The PDK used here is ASAP7 with modified .lib files: the timing, capacitance and power values were changed, while the .lef, .gds and wire RC files are unchanged. All results below are for the modified .lib, and differ from what the original PDK gives.

### config.mk
export PLATFORM = asap7
export DESIGN_NAME = float_addmul_seq
export DESIGN_NICKNAME = d
export VERILOG_FILES = /design/src/rtl/float_addmul_seq.sv
export SDC_FILE = /design/constraint.sdc
export NUM_CORES = 2
export LEC_CHECK = 0
export ABC_AREA = 0
export ABC_CLOCK_PERIOD_IN_PS = 1330
export BC_NLDM_LIB_FILES = /design/modified/asap7sc7p5t_AO_RVT_FF_nldm_211120.lib /design/modified/asap7sc7p5t_INVBUF_RVT_FF_nldm_220122.lib /design/modified/asap7sc7p5t_OA_RVT_FF_nldm_211120.lib /design/modified/asap7sc7p5t_SIMPLE_RVT_FF_nldm_211120.lib /design/modified/asap7sc7p5t_SEQ_RVT_FF_nldm_220123.lib
export BUFFER_PORTS_ARGS = -buffer_cell BUFx2_ASAP7_75t_R
export CORE_UTILIZATION = 50
export CORNER = BC
export CTS_BUF_LIST = BUFx4_ASAP7_75t_R BUFx8_ASAP7_75t_R
export CTS_CLUSTER_DIAMETER = 10
export DETAILED_ROUTE_END_ITERATION = 10
export PLACE_DENSITY = 0.64
export SYNTH_ARGS = -nofsm -noshare
export SYNTH_HDL_FRONTEND = slang
export SYNTH_SLANG_ARGS = --single-unit
### constraint.sdc
# times in ps, capacitances in fF
create_clock -name clk_i -period 1330 [get_ports clk_i]
set_input_delay 199.5 -clock clk_i [delete_from_list [all_inputs] [get_ports clk_i]]
set_output_delay 199.5 -clock clk_i [all_outputs]
set_load 2 [all_outputs]
### src/rtl/float_addmul_seq.sv
// float_addmul_seq: multicycle floating-point add/sub/mul unit with valid/ready handshakes and fixed latency.
// Build option: define FLOAT_ROUND_NEAREST_EN for round-to-nearest-even; otherwise results are truncated.
module float_addmul_seq #(
  parameter int NE = 8,
  parameter int NM = 23
) (
  input  logic             clk_i,
  input  logic             rst_n_i,
  input  logic             op_valid_i,
  output logic             op_ready_o,
  input  logic [1:0]       op_code_i,
  input  logic [NE+NM:0]   op_a_i,
  input  logic [NE+NM:0]   op_b_i,
  output logic             res_valid_o,
  input  logic             res_ready_i,
  output logic [NE+NM:0]   res_o,
  output logic [2:0]       flags_o,
  output logic             busy_o
);
  localparam int W  = NE + NM + 1;
  localparam int MW = NM + 4;
  localparam int EW = NE + 8;
  localparam int PW = 2 * NM + 2;
  localparam int SW = 2 * NM + 4;
  localparam logic signed [EW-1:0] BIAS = EW'((1 << (NE - 1)) - 1);
  localparam logic signed [EW-1:0] EMAX = EW'((1 << NE) - 2);
  localparam logic signed [EW-1:0] EONE = EW'(1);

  typedef enum logic [2:0] {IDLE, ALIGN, EXEC, NORM, ROUND, DONE} state_t;

  state_t                 state_q;
  logic [1:0]             op_q;
  logic [W-1:0]           a_q, b_q, bypRes_q, res_q;
  logic [2:0]             bypFlags_q, flags_q;
  logic                   byp_q, sub_q, sign_q, zero_q;
  logic signed [EW-1:0]   exp_q;
  logic [MW-1:0]          opX_q, opY_q, mag_q;
  logic                   opReady_q, resValid_q, busy_q;

  logic                   sA, sB, aZero, bZero, aBig;
  logic [NE-1:0]          eA, eB, eBig, eSml, diff;
  logic [NM-1:0]          mA, mB, mBig, mSml;
  logic [SW-1:0]          wide;
  logic                   byp_d, sub_d, sign_d;
  logic [W-1:0]           bypRes_d, res_d;
  logic [2:0]             bypFlags_d, flags_d;
  logic signed [EW-1:0]   expAl_d, expNm_d, expR;
  logic [MW-1:0]          opX_d, opY_d, magEx_d, magNm_d;
  logic [PW-1:0]          prod;
  logic [NM-1:0]          mantR;
  int                     lead, shift;
`ifdef FLOAT_ROUND_NEAREST_EN
  logic                   carry;
`endif

  // Operand unpack, zero/reserved bypass, and alignment of the smaller add/sub operand.
  always_comb begin
    sA = a_q[W-1];
    eA = a_q[W-2:NM];
    mA = a_q[NM-1:0];
    sB = b_q[W-1] ^ (op_q == 2'b01);
    eB = b_q[W-2:NM];
    mB = b_q[NM-1:0];
    aZero = (eA == '0);
    bZero = (eB == '0);
    aBig = (a_q[W-2:0] >= b_q[W-2:0]);
    eBig = aBig ? eA : eB;
    eSml = aBig ? eB : eA;
    mBig = aBig ? mA : mB;
    mSml = aBig ? mB : mA;
    diff = eBig - eSml;
    wide = {1'b1, mSml, 1'b0, {(NM+2){1'b0}}} >> diff;
    byp_d = 1'b0;
    bypRes_d = '0;
    bypFlags_d = '0;
    sub_d = sA ^ sB;
    sign_d = aBig ? sA : sB;
    expAl_d = {{(EW-NE){1'b0}}, eBig};
    opX_d = {2'b01, mBig, 2'b00};
    opY_d = (int'(diff) > NM + 2) ? {{(MW-1){1'b0}}, 1'b1}
                                  : {1'b0, wide[SW-1:NM+2], |wide[NM+1:0]};
    case (op_q)
      2'b10: begin
        sign_d = a_q[W-1] ^ b_q[W-1];
        expAl_d = {{(EW-NE){1'b0}}, eA} + {{(EW-NE){1'b0}}, eB} - BIAS;
        opX_d = {3'b000, 1'b1, mA};
        opY_d = {3'b000, 1'b1, mB};
        if (aZero || bZero) begin
          byp_d = 1'b1;
          bypFlags_d = 3'b001;
        end
      end
      2'b11: begin
        byp_d = 1'b1;
        bypRes_d = a_q;
      end
      default: begin
        if (bZero) begin
          byp_d = 1'b1;
          bypRes_d = a_q;
          bypFlags_d = {2'b00, aZero};
        end else if (aZero) begin
          byp_d = 1'b1;
          bypRes_d = {sB, b_q[W-2:0]};
        end
      end
    endcase
  end

  // Product is reduced to the same carry/hidden/mantissa/guard/sticky layout as the adder.
  always_comb begin
    prod = PW'(opX_q[NM:0]) * PW'(opY_q[NM:0]);
    if (op_q == 2'b10)
      magEx_d = {prod[PW-1:NM-1], |prod[NM-2:0]};
    else
      magEx_d = sub_q ? (opX_q - opY_q) : (opX_q + opY_q);
  end

  always_comb begin
    lead = 0;
    for (int i = 0; i < MW - 1; i++)
      if (mag_q[i]) lead = i;
    shift = (MW - 2) - lead;
    if (mag_q[MW-1]) begin
      magNm_d = {1'b0, mag_q[MW-1:2], mag_q[1] | mag_q[0]};
      expNm_d = exp_q + EONE;
    end else begin
      magNm_d = mag_q << shift;
      expNm_d = exp_q - EW'(shift);
    end
  end

  // Rounding, then saturation on overflow and signed zero on underflow.
  always_comb begin
    mantR = mag_q[MW-3:2];
    expR = exp_q;
`ifdef FLOAT_ROUND_NEAREST_EN
    carry = 1'b0;
    if (mag_q[1] & (mag_q[0] | mag_q[2])) begin
      {carry, mantR} = {1'b0, mag_q[MW-3:2]} + {{NM{1'b0}}, 1'b1};
      if (carry) expR = exp_q + EONE;
    end
`endif
    if (byp_q) begin
      res_d = bypRes_q;
      flags_d = bypFlags_q;
    end else if (zero_q) begin
      res_d = '0;
      flags_d = 3'b001;
    end else if (expR > EMAX) begin
      res_d = {sign_q, EMAX[NE-1:0], {NM{1'b1}}};
      flags_d = 3'b100;
    end else if (expR < EONE) begin
      res_d = {sign_q, {(W-1){1'b0}}};
      flags_d = 3'b011;
    end else begin
      res_d = {sign_q, expR[NE-1:0], mantR};
      flags_d = 3'b000;
    end
  end

  always_ff @(posedge clk_i) begin
    if (!rst_n_i) begin
      state_q <= IDLE;
      opReady_q <= 1'b1;
      resValid_q <= 1'b0;
      busy_q <= 1'b0;
      res_q <= '0;
      flags_q <= '0;
    end else begin
      case (state_q)
        IDLE: if (op_valid_i) begin
          op_q <= op_code_i;
          a_q <= op_a_i;
          b_q <= op_b_i;
          opReady_q <= 1'b0;
          busy_q <= 1'b1;
          state_q <= ALIGN;
        end
        ALIGN: begin
          byp_q <= byp_d;
          bypRes_q <= bypRes_d;
          bypFlags_q <= bypFlags_d;
          sub_q <= sub_d;
          sign_q <= sign_d;
          exp_q <= expAl_d;
          opX_q <= opX_d;
          opY_q <= opY_d;
          state_q <= EXEC;
        end
        EXEC: begin
          mag_q <= magEx_d;
          state_q <= NORM;
        end
        NORM: begin
          mag_q <= magNm_d;
          exp_q <= expNm_d;
          zero_q <= (mag_q == '0);
          state_q <= ROUND;
        end
        ROUND: begin
          res_q <= res_d;
          flags_q <= flags_d;
          state_q <= DONE;
        end
        DONE: if (!resValid_q) begin
          resValid_q <= 1'b1;
        end else if (res_ready_i) begin
          resValid_q <= 1'b0;
          opReady_q <= 1'b1;
          busy_q <= 1'b0;
          state_q <= IDLE;
        end
        default: state_q <= IDLE;
      endcase
    end
  end

  assign op_ready_o  = opReady_q;
  assign res_valid_o = resValid_q;
  assign res_o       = res_q;
  assign flags_o     = flags_q;
  assign busy_o      = busy_q;
endmodule

### asap7_excerpts/config.mk
# Some lines of asap7/config.mk
# The design's config.mk overrides what is set with ?=.
export DONT_USE_CELLS          = *x1p*_ASAP7* *xp*_ASAP7*
export DONT_USE_CELLS          += SDF* ICG*
export IO_PLACER_H             ?= M4
export IO_PLACER_V             ?= M5
export PLACE_DENSITY ?= 0.60
export MIN_ROUTING_LAYER       ?= M2
export MIN_CLK_ROUTING_LAYER   ?= M4
export MAX_ROUTING_LAYER       ?= M7
### asap7_excerpts/tech.lef
# Some lines of asap7/lef/asap7_tech_1x_201209.lef
LAYER M2
  TYPE ROUTING ;
  DIRECTION HORIZONTAL ;
  WIDTH 0.018 ;
  PITCH 0.045 0.036 ;
END M2
LAYER M3
  TYPE ROUTING ;
  DIRECTION VERTICAL ;
  PITCH 0.036 ;
  WIDTH 0.018 ;
END M3
LAYER M4
  TYPE ROUTING ;
  DIRECTION HORIZONTAL ;
  PITCH 0.048 ;
  WIDTH 0.024 ;
END M4
LAYER M5
  TYPE ROUTING ;
  DIRECTION VERTICAL ;
  PITCH 0.048 ;
  WIDTH 0.024 ;
END M5
LAYER M6
  TYPE ROUTING ;
  DIRECTION HORIZONTAL ;
  PITCH 0.064 ;
  WIDTH 0.032 ;
END M6
LAYER M7
  TYPE ROUTING ;
  DIRECTION VERTICAL ;
  PITCH 0.064 ;
  WIDTH 0.032 ;
  TYPE ROUTING ;
  DIRECTION VERTICAL ;
END M7
# Some lines of asap7/lef/asap7sc7p5t_28_R_1x_220121a.lef
SITE asap7sc7p5t
  CLASS CORE ;
  SIZE 0.054 BY 0.270 ;
END asap7sc7p5t
### asap7_excerpts/setRC.tcl
# Some lines of asap7/setRC.tcl
# Resistance in kohm and capacitance in fF, per um of wire. Final timing uses extracted values instead.
set_layer_rc -layer M2 -resistance 4.62311E-02 -capacitance 1.84542E-01
set_layer_rc -layer M3 -resistance 3.63251E-02 -capacitance 1.53955E-01
set_layer_rc -layer M4 -resistance 2.03083E-02 -capacitance 1.89434E-01
set_layer_rc -layer M5 -resistance 1.93005E-02 -capacitance 1.71593E-01
set_layer_rc -layer M6 -resistance 1.18619E-02 -capacitance 1.76146E-01
set_layer_rc -layer M7 -resistance 1.25311E-02 -capacitance 1.47030E-01
set_wire_rc -signal -resistance 3.23151E-02 -capacitance 1.73323E-01
set_wire_rc -clock -resistance 5.13971E-02 -capacitance 1.44549E-01
### asap7_excerpts/modified/cells.lib
/* modified .lib: these are not the original PDK's values */
/* An excerpt, not the whole library; the values are the modified ones that the flow read. Cells:
   for some kinds of gate, the type with the most instances after synthesis. It also covers part of
   the worst setup path after layout. Some of that path's arcs have their delay table, with only the
   index points near the path's slews and loads. Of an arc's conditions, only those that set its
   delay on the path are kept. The other tables are samples, cut to their first index points. Units
   and nominal conditions, the same in each file, are given once. Everything else is left out. */
/* /design/modified/asap7sc7p5t_AO_RVT_FF_nldm_211120.lib (modified) */
library (asap7sc7p5t_AO_RVT_FF_nldm_211120) {
  delay_model : table_lookup;
  capacitive_load_unit (1,ff);
  leakage_power_unit : "1pW";
  time_unit : "1ps";
  voltage_unit : "1V";
  input_threshold_pct_fall : 50;
  input_threshold_pct_rise : 50;
  nom_voltage : 0.77;
  output_threshold_pct_fall : 50;
  output_threshold_pct_rise : 50;
  slew_lower_threshold_pct_fall : 10;
  slew_lower_threshold_pct_rise : 10;
  slew_upper_threshold_pct_fall : 90;
  slew_upper_threshold_pct_rise : 90;
  lu_table_template (delay_template_7x7_x1) {
    variable_1 : input_net_transition;
    variable_2 : total_output_net_capacitance;
  }
  cell (AO21x1_ASAP7_75t_R) {
    area : 0.08748;
    leakage_power () {
      value : 76.274;
    }
    pin (Y) {
      direction : output;
      function : "(A1 * A2) + (B)";
      max_capacitance : 46.08;
    }
    pin (A1) {
      direction : input;
      capacitance : 0.663409;
    }
    pin (A2) {
      direction : input;
      capacitance : 0.678565;
    }
    pin (B) {
      direction : input;
      capacitance : 0.678875;
    }
  }
  cell (AOI221x1_ASAP7_75t_R) {
    area : 0.20412;
    pin (Y) {
      direction : output;
      function : "(!A1 * !B1 * !C) + (!A1 * !B2 * !C) + (!A2 * !B1 * !C) + (!A2 * !B2 * !C)";
      max_capacitance : 46.08;
      timing () {
        related_pin : "B2";
        timing_sense : negative_unate;
        timing_type : combinational;
        when : "(A1 * !A2 * B1 * !C)";
        cell_rise (delay_template_7x7_x1) {
          index_1 ("10, 20");
          index_2 ("0.72, 1.44");
          values ( \
            "16.8226, 21.0289", \
            "19.922, 24.5222" \
          );
        }
      }
    }
    pin (A1) {
      direction : input;
      capacitance : 1.04396;
    }
    pin (A2) {
      direction : input;
      capacitance : 0.994789;
    }
    pin (B1) {
      direction : input;
      capacitance : 1.04652;
    }
    pin (B2) {
      direction : input;
      capacitance : 1.0028;
    }
    pin (C) {
      direction : input;
      capacitance : 1.02007;
    }
  }
}
/* /design/modified/asap7sc7p5t_INVBUF_RVT_FF_nldm_220122.lib (modified) */
library (asap7sc7p5t_INVBUF_RVT_FF_nldm_211120) {
  lu_table_template (delay_template_7x7_x1) {
    variable_1 : input_net_transition;
    variable_2 : total_output_net_capacitance;
  }
  cell (BUFx2_ASAP7_75t_R) {
    area : 0.0729;
    leakage_power () {
      value : 70.4527;
    }
    pin (Y) {
      direction : output;
      function : "A";
      max_capacitance : 92.16;
      timing () {
        related_pin : "A";
        timing_sense : positive_unate;
        timing_type : combinational;
        cell_rise (delay_template_7x7_x1) {
          index_1 ("5, 10");
          index_2 ("1.44, 2.88");
          values ( \
            "11.4214, 13.4798", \
            "12.7938, 14.8469" \
          );
        }
      }
    }
    pin (A) {
      direction : input;
      capacitance : 0.709762;
    }
  }
  cell (INVx1_ASAP7_75t_R) {
    area : 0.04374;
    leakage_power () {
      value : 40.7702;
    }
    pin (Y) {
      direction : output;
      function : "!A";
      max_capacitance : 46.08;
      timing () {
        related_pin : "A";
        timing_sense : negative_unate;
        timing_type : combinational;
        cell_fall (delay_template_7x7_x1) {
          index_1 ("40, 80, 160");
          index_2 ("0.72, 1.44, 2.88");
          values ( \
            "7.94837, 11.0642, 15.8902", \
            "9.86519, 14.0462, 20.4179", \
            "11.9372, 17.5142, 26.0635" \
          );
        }
      }
    }
    pin (A) {
      direction : input;
      capacitance : 0.765762;
    }
  }
}
/* /design/modified/asap7sc7p5t_OA_RVT_FF_nldm_211120.lib (modified) */
library (asap7sc7p5t_OA_RVT_FF_nldm_211120) {
  lu_table_template (delay_template_7x7_x1) {
    variable_1 : input_net_transition;
    variable_2 : total_output_net_capacitance;
  }
  cell (OA211x2_ASAP7_75t_R) {
    area : 0.11664;
    leakage_power () {
      value : 79.1064;
    }
    pin (Y) {
      direction : output;
      function : "(A1 * B * C) + (A2 * B * C)";
      max_capacitance : 92.16;
    }
    pin (A1) {
      direction : input;
      capacitance : 0.487049;
    }
    pin (A2) {
      direction : input;
      capacitance : 0.513377;
    }
    pin (B) {
      direction : input;
      capacitance : 0.393315;
    }
    pin (C) {
      direction : input;
      capacitance : 0.402535;
    }
  }
  cell (OAI21x1_ASAP7_75t_R) {
    area : 0.11664;
    pin (Y) {
      direction : output;
      function : "(!A1 * !A2) + (!B)";
      max_capacitance : 46.08;
      timing () {
        related_pin : "A1";
        timing_sense : negative_unate;
        timing_type : combinational;
        cell_rise (delay_template_7x7_x1) {
          index_1 ("40, 80, 160");
          index_2 ("2.88, 5.76");
          values ( \
            "21.5801, 29.6028", \
            "28.3711, 38.6768", \
            "37.7905, 51.285" \
          );
        }
      }
    }
    pin (A1) {
      direction : input;
      capacitance : 1.11529;
    }
    pin (A2) {
      direction : input;
      capacitance : 0.971028;
    }
    pin (B) {
      direction : input;
      capacitance : 1.241;
    }
  }
}
/* /design/modified/asap7sc7p5t_SIMPLE_RVT_FF_nldm_211120.lib (modified) */
library (asap7sc7p5t_SIMPLE_RVT_FF_nldm_250407) {
  lu_table_template (delay_template_7x7) {
    variable_1 : input_net_transition;
    variable_2 : total_output_net_capacitance;
  }
  power_lut_template (power_template_7x7) {
    variable_1 : input_transition_time;
    variable_2 : total_output_net_capacitance;
  }
  cell (AND2x2_ASAP7_75t_R) {
    area : 0.08748;
    cell_leakage_power : 84.0783;
    leakage_power () {
      value : 84.0783;
    }
    pin (Y) {
      direction : output;
      function : "(A * B)";
      max_capacitance : 92.16;
    }
    pin (A) {
      direction : input;
      capacitance : 0.537251;
    }
    pin (B) {
      direction : input;
      capacitance : 0.54816;
    }
  }
  cell (AND3x1_ASAP7_75t_R) {
    area : 0.08748;
    pin (Y) {
      direction : output;
      function : "(A * B * C)";
      max_capacitance : 46.08;
      timing () {
        related_pin : "C";
        timing_sense : positive_unate;
        timing_type : combinational;
        cell_fall (delay_template_7x7) {
          index_1 ("10, 20");
          index_2 ("0.72, 1.44, 2.88");
          values ( \
            "15.9853, 18.3655, 22.6819", \
            "19.489, 21.9086, 26.2634" \
          );
        }
      }
    }
    pin (A) {
      direction : input;
      capacitance : 0.620656;
    }
    pin (B) {
      direction : input;
      capacitance : 0.581825;
    }
    pin (C) {
      direction : input;
      capacitance : 0.613146;
    }
  }
  cell (FAx1_ASAP7_75t_R) {
    area : 0.20412;
    cell_leakage_power : 107.618;
    leakage_power () {
      value : 107.618;
    }
    pin (CON) {
      direction : output;
      function : "(!A * !B) + (!A * !CI) + (!B * !CI)";
      max_capacitance : 46.08;
      internal_power () {
        related_pin : "CI";
        rise_power (power_template_7x7) {
          index_1 ("5, 10, 20");
          index_2 ("0.72, 1.44");
          values ( \
            "0.49614, 0.499558", \
            "0.488839, 0.494197", \
            "0.477351, 0.485166" \
          );
        }
      }
    }
    pin (SN) {
      direction : output;
      function : "(A * B * !CI) + (A * !B * CI) + (!A * B * CI) + (!A * !B * !CI)";
      max_capacitance : 46.08;
      timing () {
        related_pin : "B";
        timing_sense : non_unate;
        timing_type : combinational;
        cell_rise (delay_template_7x7) {
          index_1 ("5, 10");
          index_2 ("1.44, 2.88, 5.76, 11.52");
          values ( \
            "40.3556, 61.5564, 103.385, 186.515", \
            "42.0722, 63.3204, 105.222, 188.396" \
          );
        }
      }
    }
    pin (A) {
      direction : input;
      capacitance : 2.02285;
    }
    pin (B) {
      direction : input;
      capacitance : 2.21956;
    }
    pin (CI) {
      direction : input;
      capacitance : 1.63478;
    }
  }
  cell (NAND2x1_ASAP7_75t_R) {
    area : 0.08748;
    cell_leakage_power : 59.8787;
    leakage_power () {
      value : 59.8787;
    }
    pin (Y) {
      direction : output;
      function : "(!A) + (!B)";
      max_capacitance : 46.08;
      timing () {
        related_pin : "A";
        timing_sense : negative_unate;
        timing_type : combinational;
        cell_rise (delay_template_7x7) {
          index_1 ("5, 10");
          index_2 ("0.72, 1.44, 2.88");
          values ( \
            "10.3916, 13.0746, 18.2901", \
            "12.5879, 15.287, 20.5379" \
          );
        }
      }
    }
    pin (A) {
      direction : input;
      capacitance : 1.00345;
    }
    pin (B) {
      direction : input;
      capacitance : 1.00491;
    }
  }
  cell (NOR2x1_ASAP7_75t_R) {
    area : 0.08748;
    cell_leakage_power : 46.3316;
    leakage_power () {
      value : 46.3316;
    }
    pin (Y) {
      direction : output;
      function : "(!A * !B)";
      max_capacitance : 46.08;
      timing () {
        related_pin : "A";
        timing_sense : negative_unate;
        timing_type : combinational;
        cell_fall (delay_template_7x7) {
          index_1 ("80, 160");
          index_2 ("1.44, 2.88, 5.76");
          values ( \
            "26.0893, 33.9118, 46.5908", \
            "34.3048, 44.4482, 61.1817" \
          );
        }
      }
      internal_power () {
        related_pin : "B";
        rise_power (power_template_7x7) {
          index_1 ("5, 10, 20");
          index_2 ("0.72, 1.44, 2.88");
          values ( \
            "0.611916, 0.626057, 0.637431", \
            "0.596193, 0.607921, 0.623376", \
            "0.593415, 0.599365, 0.609222" \
          );
        }
      }
    }
    pin (A) {
      direction : input;
      capacitance : 1.19838;
    }
    pin (B) {
      direction : input;
      capacitance : 1.21461;
    }
  }
  cell (OR2x2_ASAP7_75t_R) {
    area : 0.08748;
    cell_leakage_power : 77.9633;
    leakage_power () {
      value : 77.9633;
    }
    pin (Y) {
      direction : output;
      function : "(A) + (B)";
      max_capacitance : 92.16;
      timing () {
        related_pin : "A";
        timing_sense : positive_unate;
        timing_type : combinational;
        cell_rise (delay_template_7x7) {
          index_1 ("5, 10");
          index_2 ("1.44, 2.88, 5.76");
          values ( \
            "12.8553, 14.9751, 18.712", \
            "14.26, 16.3742, 20.1181" \
          );
        }
      }
    }
    pin (A) {
      direction : input;
      capacitance : 0.499484;
    }
    pin (B) {
      direction : input;
      capacitance : 0.497677;
    }
  }
  cell (XNOR2x2_ASAP7_75t_R) {
    area : 0.16038;
    cell_leakage_power : 160.54;
    leakage_power () {
      value : 160.54;
    }
    pin (Y) {
      direction : output;
      function : "(A * B) + (!A * !B)";
      max_capacitance : 92.16;
      timing () {
        related_pin : "A";
        timing_sense : negative_unate;
        timing_type : combinational;
        when : "!B";
        cell_fall (delay_template_7x7) {
          index_1 ("5, 10, 20");
          index_2 ("1.44, 2.88");
          values ( \
            "20.9774, 23.1946", \
            "22.2271, 24.4431", \
            "24.2807, 26.487" \
          );
        }
      }
    }
    pin (A) {
      direction : input;
      capacitance : 1.00648;
    }
    pin (B) {
      direction : input;
      capacitance : 0.943336;
    }
  }
}
/* /design/modified/asap7sc7p5t_SEQ_RVT_FF_nldm_220123.lib (modified) */
library (asap7sc7p5t_SEQ_RVT_FF_nldm_220123) {
  lu_table_template (delay_template_7x7) {
    variable_1 : input_net_transition;
    variable_2 : total_output_net_capacitance;
  }
  power_lut_template (passive_power_template_7x1) {
    variable_1 : input_transition_time;
  }
  cell (DFFHQNx1_ASAP7_75t_R) {
    area : 0.2916;
    leakage_power () {
      value : 128.093;
    }
    pin (QN) {
      direction : output;
      function : "IQN";
      max_capacitance : 46.08;
      timing () {
        related_pin : "CLK";
        timing_sense : non_unate;
        timing_type : rising_edge;
        cell_rise (delay_template_7x7) {
          index_1 ("10, 20");
          index_2 ("11.52, 23.04, 46.08");
          values ( \
            "65.7217, 94.5967, 151.87", \
            "68.1585, 97.0425, 154.325" \
          );
        }
      }
    }
    pin (CLK) {
      direction : input;
      capacitance : 0.595091;
      internal_power () {
        when : "(!D * !QN)";
        fall_power (passive_power_template_7x1) {
          index_1 ("5, 10");
          values ( \
            "0.613148, 0.608199" \
          );
        }
      }
    }
    pin (D) {
      direction : input;
      capacitance : 0.708339;
    }
    ff (IQN,IQNN) {
      clocked_on : "CLK";
      next_state : "!D";
    }
  }
}
# results with the modified .lib
# Word level (Yosys, flattened, before mapping)
# Cells that the tools add are included.
# classes
n_div,0
n_lt_le_gt_ge,4
n_mux,73
reduce_logical,18
shifts,2
bitwise,4
eq_ne,11
n_addsub,8
multipliers,1
# op_table
cell,count
32-bit 2-to-1 mux,28
27-bit 2-to-1 mux,3
23-bit 2-to-1 mux,3
32-bit one-hot mux with 2 select lines,1
31-bit 2-to-1 mux,2
27-bit one-hot mux with 2 select lines,1
50-bit by 8-bit right shift with 50-bit output,1
24-bit by 24-bit multiplier with 48-bit output,1
16-bit 2-to-1 mux,2
16-bit one-hot mux with 2 select lines,1
27-bit by 32-bit left shift with 27-bit output,1
"6-bit by 32-bit subtractor with 32-bit output, first input constant",1
31-bit greater-or-equal comparator,1
27-bit by 26-bit adder with 27-bit output,1
27-bit logical NOT,1
27-bit by 26-bit subtractor with 27-bit output,1
26-bit 2-to-1 mux,1
25-bit OR reduction,1
24-bit 2-to-1 mux,1
22-bit OR reduction,1
3-bit 2-to-1 mux,6
3-bit one-hot mux with 6 select lines,1
"16-bit by 2-bit adder with 16-bit output, second input constant",1
"16-bit by 9-bit > comparator with 1-bit output, second input constant",1
other kinds (26),59
# totals
n_memories,0
ff_bits,242
ram_bits,0
latchBits,0
rom_bits,0

# Depth between registers and ports, before layout
# logic_depth
ltp_word,29
depth_mapped,37
ltp_nobuf,33

# Least setup slack after synthesis
# OpenSTA, ideal clock, no wires.
# synth_timing
path_type,register to register
from,register opX_q[1]
to,register mag_q[23]
path_slack_ps,333.8
path_stages_with_launch,36
period_less_slack_ps,996.2
n_path_buf,4
arrival_ps,983.0
cell_sequence,DFFHQNx1 -> BUFx2 -> BUFx2 -> BUFx2 -> BUFx2 -> NOR2x1 -> FAx1 -> INVx1 -> FAx1 -> INVx1 -> AND3x1 -> AO21x1 -> AOI22x1 -> OA21x2 -> XNOR2x2 -> XOR2x2 -> FAx1 -> FAx1 -> INVx2 -> MAJx2 -> MAJx2 -> OA21x2 -> OR3x1 -> AO221x1 -> AO221x1 -> AO221x1 -> AO21x1 -> AO32x1 -> OAI21x1 -> AO21x1 -> AO221x1 -> AO21x1 -> AO21x1 -> XNOR2x2 -> AO221x1 -> OAI22x1
# synth_between
elab_chain_cells,4
elab_cells_between_ends,6
cone_classes,add/sub (2); mul (1); mux (3)
# synth_rtl
element,line,rtl
from (decl),37,"logic [MW-1:0] opX_q, opY_q, mag_q;"
from (signal assigned),187,opX_q <= opX_d;
"parallel branches: the longest is 2 deep, another holds 24-bit by 24-bit multiplier with 48-bit output",--,
27-bit 2-to-1 mux *,113,if (op_q == 2'b10)
27-bit one-hot mux with 2 select lines *,171,case (state_q)
to (signal assigned),192,mag_q <= magEx_d;
to (signal assigned),196,mag_q <= magNm_d;
to (decl),37,
# Every way passes the cells marked *.
# A chain may end at the register's enable or synchronous reset.

# Worst setup path in the final report
# layout_timing
from,register opY_q[4]
to,register mag_q[25]
# layout_between
elab_chain_cells,4
elab_cells_between_ends,6
cone_classes,add/sub (2); mul (1); mux (3)
# layout_rtl
element,line,rtl
from (decl),37,
from (signal assigned),188,opY_q <= opY_d;
"parallel branches: the longest is 2 deep, another holds 24-bit by 24-bit multiplier with 48-bit output",--,
27-bit 2-to-1 mux *,113,
27-bit one-hot mux with 2 select lines *,171,
# Marks and branches as above.

# The excerpt's cells in the synthesized netlist
# synth_cell_usage
lib_cell,count,area_um2
INVx1,1008,44.090
NOR2x1,695,60.799
FAx1,483,98.590
BUFx2,328,23.911
AO21x1,301,26.331
DFFHQNx1,239,69.692
XNOR2x2,213,34.161
OA211x2,202,23.561
OR2x2,167,14.609
NAND2x1,154,13.472
AND2x2,149,13.035
AND3x1,103,9.010
OAI21x1,92,10.731
AOI221x1,8,1.633
other types (34),891,110.983
all cells,5033,554.609

# Cell delays on the worst setup path of the routed design
# With extracted wires. A load is pins plus wire; the timer also models wire resistance, so a delay can differ from the table's value at that load.
# layout_launch
path_type,register to register
launch_clk_at_ps,60.1
# layout_path_arcs
lib_cell,arc,edge_in_out,wire_delay_in_ps,input_transition_ps,fanout,load_cap_fF,arc_delay_ps
DFFHQNx1,CLK -> QN,rise -> rise,0.0,11.8,19,24.81,94.0
NOR2x1,A -> Y,rise -> fall,11.5,158.4,2,2.17,39.2
XNOR2x2,B -> Y,fall -> rise,0.1,47.3,1,1.02,24.3
XNOR2x2,B -> Y,rise -> fall,0.1,7.1,1,2.29,22.8
FAx1,B -> SN,fall -> rise,0.1,9.8,5,5.12,94.3
INVx1,A -> Y,rise -> fall,1.0,131.2,1,0.72,11.2
AND3x1,C -> Y,fall -> fall,0.1,18.4,1,0.73,18.9
AO21x1,B -> Y,fall -> fall,0.0,8.7,1,1.34,26.6
AOI22x1,B1 -> Y,fall -> rise,0.2,18.9,1,0.73,18.8
OA21x2,A2 -> Y,rise -> rise,0.1,33.1,1,1.09,19.6
XNOR2x2,B -> Y,rise -> fall,0.1,9.2,2,2.75,23.8
XOR2x2,A -> Y,fall -> fall,0.5,12.0,1,2.06,18.9
[... 9 more ...],--,--,--,--,--,--,--
AO221x1,B2 -> Y,fall -> fall,0.2,21.1,2,1.29,39.2
AO221x1,B2 -> Y,fall -> fall,0.1,19.2,2,3.06,46.1
AO21x1,A2 -> Y,fall -> fall,1.1,33.3,1,1.01,31.4
AO32x1,A1 -> Y,fall -> fall,0.2,13.7,4,4.64,47.3
OAI21x1,A1 -> Y,fall -> rise,1.6,46.6,2,3.29,23.7
AO21x1,A1 -> Y,rise -> rise,0.7,30.6,3,3.89,36.8
AO221x1,B2 -> Y,rise -> rise,1.6,41.7,3,3.10,45.2
AO21x1,A1 -> Y,rise -> rise,0.5,35.9,3,2.97,34.5
AO21x1,A1 -> Y,rise -> rise,0.4,32.4,1,1.06,25.6
XNOR2x2,A -> Y,rise -> fall,0.1,15.2,1,0.72,22.2
AO21x1,A2 -> Y,fall -> fall,0.0,5.7,1,1.21,22.9
AOI221x1,B2 -> Y,fall -> rise,0.1,16.8,1,0.95,20.4
# layout_capture
arrival_ps,1136.3
required_time_ps,1376.8
path_slack_ps,240.5

# results with the modified .lib
==> impl_summary.txt <==
----------------------------------------------------
[Run status]
  Run status ... completed

[Place]
  Port bufs ... 107
  Post-detailed-placement half-perimeter wirelength ... 10910 µm
  Total placed cells including tap cells ... 5170
  Global placer's final weighted congestion ... 0.6212

[CTS]
  Root cell of the clock tree ... BUFx8_ASAP7_75t_R
  PostCTS Resize Cnt ... 0
  TritonCTS clock tree ... built
  Clock insertion delay at the later pin of the skew report ... 62 ps
  Number of sinks on the clock net ... 239
  H-tree depth reported by CTS ... 1
  Clock-pin slew on the worst setup and hold paths ... 12 ps
  Post-CTS setup buffer count ... 0
  Number of buffers on the longest clock path ... 3
  TritonCTS Buffers ... 26
  Total of hold buffers inserted after clock tree synthesis ... 0

[Timing]
  Shortest period the worst path allows ... 1089 ps
  Max-slew headroom ... 11.73%
  Share of the clock period used by the worst path ... 81.91%
  Final hold vios ... 0
  Number of endpoints failing setup at the final stage ... 0
  Pins over their slew limit ... 0
  Worst-margin pin slew ... 282.5 ps
  Max Freq ... 0.9179 GHz
  Setup repair after global routing missed its margin ... no
  Fin Setup TNS ... 0 ps
  Setup Skew ... 5.343 ps

[Die]
  Initial standard-cell utilization of the core ... 50.20%
  IO Count ... 108
  Overall die height ... 35.30 µm
  Overall die area ... 1246 µm²
  Die Width ... 35.30 µm
  Core area ... 1105 µm²
  Number of cell rows ... 123

[Setup path]
  Crit path arrival time ... 1136 ps
  Peak per-stage delay on the critical path ... 94 ps
  Crit end category ... flip-flop
  Worst-path maximum fanout ... 19
  Top cell by count, worst path ... AO21x1_ASAP7_75t_R
  Buffers & Inverters on Critical Path ... 2
  Cell family with the largest share of critical-path delay ... compound AO/OA/AOI/OAI gates
  Req. time, crit path ... 1377 ps
  Critical setup path kind ... reg -> reg
  Category of the worst setup path launch point ... flip-flop
  Critical-path cell with the highest stage delay ... FAx1_ASAP7_75t_R

[GRT]
  First-pass GRT wire length ... 21320 µm
  Pin count of the biggest net entering global routing ... 123
  Gr usage total ... 13.55%
  Vias in the first global route ... 36950
  Remaining global-route overflow ... 0

[Synth]
  Syn Std Cell Area ... 554.6 µm²
  YS warnings ... 1
  Async S/R FF share, synth ... 0%
  Average footprint of a synthesized cell ... 0.1102 µm²
  Synthesized instance count ... 5033
  Top flip-flop cell by instance count after synthesis ... DFFHQNx1_ASAP7_75t_R
  Flip-flop and latch count after synthesis ... 239
  Portion of the post-synthesis area used by sequential elements ... 12.57%
  Number of distinct library cells after synthesis ... 48
  Number of nets produced by synthesis ... 5586

[Detailed routing]
  Vias per std cell ... 8.025
  Antenna Nets Post-Route ... 0
  Via count ... 41870
  Final wirelength ... 14060 µm
  Routed M4 length ... 1811 µm
  Violation count after the first detailed-routing iteration ... 1306
  DRC violations left ... 0
  Highest metal used ... M5
  Final routed wire length divided by cell count ... 2.694 µm
  Drt first pass iters ... 4
  Detail Route M3 WL ... 6809 µm
  Detailed-routing wirelength on M2 ... 5205 µm

[Flow run]
  Max-cap violations ... 0

[Final layout]
  Most frequent standard cell in the layout excluding fill and tap cells ... INVx1_ASAP7_75t_R
  Layout-stage area growth over the synthesis result ... 0.8518%
  Area of combinational cells with multiple inputs ... 416.2 µm²
  Fraction of final layout cells sized beyond drive strength 1 ... 27.23%
  Utilization after layout ... 50.63%
  Filler cell count ... 6062
  Area taken by flip-flops and latches ... 69.69 µm²
  Antenna diodes ... 0
  Commonest non-fill, non-tap cells in the layout ... INVx1_ASAP7_75t_R (1008), NOR2x1_ASAP7_75t_R (695), FAx1_ASAP7_75t_R (483)
  Total Nets Final ... 5444
  Finished Layout Cells ... 5218

[Min path]
  Worst hold path class ... reg -> reg

----------------------------------------------------
==> stage by stage <==
| stage | hold WS [ps] | worst slack, ps | cell area [µm²] |
|---|---|---|---|
| after global placement | 38.94 | 271.2 | 552.1 |
| after floorplan | 37.62 | 333.8 | 554.6 |
| after detailed placement | 39.10 | 262.5 | 552.1 |
| final | 39.47 | 240.5 | 559.3 |
| after CTS | 39.34 | 251.8 | 559.2 |
| after global routing | 40.21 | 207.5 | 559.3 |
==> final timing paths <==
check / cells past startpoint / slack (ps) / endpoint / from
setup / recovery: 31 / 241 / mag_q[25] / opY_q[4]
hold / removal: 1 / 39 / bypRes_q[27] / bypRes_q[27]
setup reg to reg: 31 / 241 / mag_q[25] / opY_q[4]
hold reg to reg: 1 / 39 / bypRes_q[27] / bypRes_q[27]
==> registers in the layout (all words and copies together), names as in the netlist <==
name	count
opX_q	26
bypRes_q	32
mag_q	27
zero_q	1
a_q	32
busy_o	1
flags_o	3
state_q	3
b_q	32
byp_q	1
expR	16
sign_q	1
res_valid_o	1
opY_q	26
sub_q	1
op_q	2
op_ready_o	1
bypFlags_q	1
res_o	32
==> cell usage after synthesis, types with 3 or more instances <==
library cell | n | area share [%]
INVx1_ASAP7_75t_R | 1008 | 7.9
NOR2x1_ASAP7_75t_R | 695 | 11
FAx1_ASAP7_75t_R | 483 | 18
BUFx2_ASAP7_75t_R | 328 | 4.3
AO21x1_ASAP7_75t_R | 301 | 4.7
DFFHQNx1_ASAP7_75t_R | 239 | 13
XNOR2x2_ASAP7_75t_R | 213 | 6.2
OA211x2_ASAP7_75t_R | 202 | 4.2
OR2x2_ASAP7_75t_R | 167 | 2.6
OA21x2_ASAP7_75t_R | 164 | 3.0
NAND2x1_ASAP7_75t_R | 154 | 2.4
AND2x2_ASAP7_75t_R | 149 | 2.4
OR3x1_ASAP7_75t_R | 137 | 2.2
AND3x1_ASAP7_75t_R | 103 | 1.6
OAI21x1_ASAP7_75t_R | 92 | 1.9
XOR2x2_ASAP7_75t_R | 88 | 2.5
AOI21x1_ASAP7_75t_R | 84 | 1.8
MAJx2_ASAP7_75t_R | 71 | 1.7
AO221x1_ASAP7_75t_R | 62 | 1.6
OR4x1_ASAP7_75t_R | 41 | 0.75
AND4x1_ASAP7_75t_R | 38 | 0.70
AOI211x1_ASAP7_75t_R | 24 | 0.76
AO22x1_ASAP7_75t_R | 18 | 0.43
AO32x1_ASAP7_75t_R | 18 | 0.38
OAI22x1_ASAP7_75t_R | 18 | 0.47
AND5x1_ASAP7_75t_R | 16 | 0.34
OR5x1_ASAP7_75t_R | 14 | 0.29
AO211x2_ASAP7_75t_R | 13 | 0.55
AOI22x1_ASAP7_75t_R | 11 | 0.29
OA31x2_ASAP7_75t_R | 10 | 0.39
AO31x2_ASAP7_75t_R | 9 | 0.38
AOI221x1_ASAP7_75t_R | 8 | 0.29
OA22x2_ASAP7_75t_R | 8 | 0.21
NOR3x1_ASAP7_75t_R | 7 | 0.20
OA33x2_ASAP7_75t_R | 6 | 0.16
BUFx3_ASAP7_75t_R | 5 | 0.079
NAND3x1_ASAP7_75t_R | 5 | 0.14
AO222x2_ASAP7_75t_R | 4 | 0.13
AND2x4_ASAP7_75t_R | 3 | 0.079
OA221x2_ASAP7_75t_R | 3 | 0.13
OA222x2_ASAP7_75t_R | 3 | 0.095
==> layer usage <==
| layer | up-vias | GRT usage (%) |
|---|---|---|
| M7 | - | 0 |
| M6 | 0 | 0 |
| M5 | 0 | 1.413 |
| M4 | 220 | 3.251 |
| M3 | 3108 | 26.97 |
| M2 | 23860 | 34.31 |
| M1 | 14690 | - |
==> worst reg2reg max path: cells and delay by family (launching register included) <==
| kind | cells | stage delay [ps] |
|---|---|---|
| adder cells (fa/ha/maj) | 5 | 253 |
| flip-flops | 1 | 94 |
| buffers and inverters | 2 | 24 |
| XOR/XNOR | 5 | 113 |
| AO/OA/AOI/OAI | 16 | 501 |
| AND/OR/NAND/NOR | 3 | 92 |
==> final cells by class <==
| cell class | instances | area share, % |
|---|---|---|
| clock buffer | 40 | 1.134 |
| clock inverter | 7 | 0.1382 |
| inverter | 1010 | 7.903 |
| multi-input combinational | 3448 | 74.41 |
| sequential | 239 | 12.46 |
| tap | 308 | 1.606 |
| timing repair buffer | 166 | 2.349 |
==> kinds of logic (layout without fill, tap and decap cells) <==
family                     after synthesis  after routing  share of synthesized area (%)
and+or+nand+nor                       1534           1534                          24.81
buffers and inverters                 1346           1223                          12.43
AOI/OAI and AO/OA                     1059           1059                          22.02
adders and majority gates              554            554                          19.46
xor gates and xnor gates               301            301                          8.704
DFF                                    239            239                          12.57
Power is left out: the tool's default activity adds up to more than one toggle a clock period on the data nets, which glitch-free logic cannot reach.
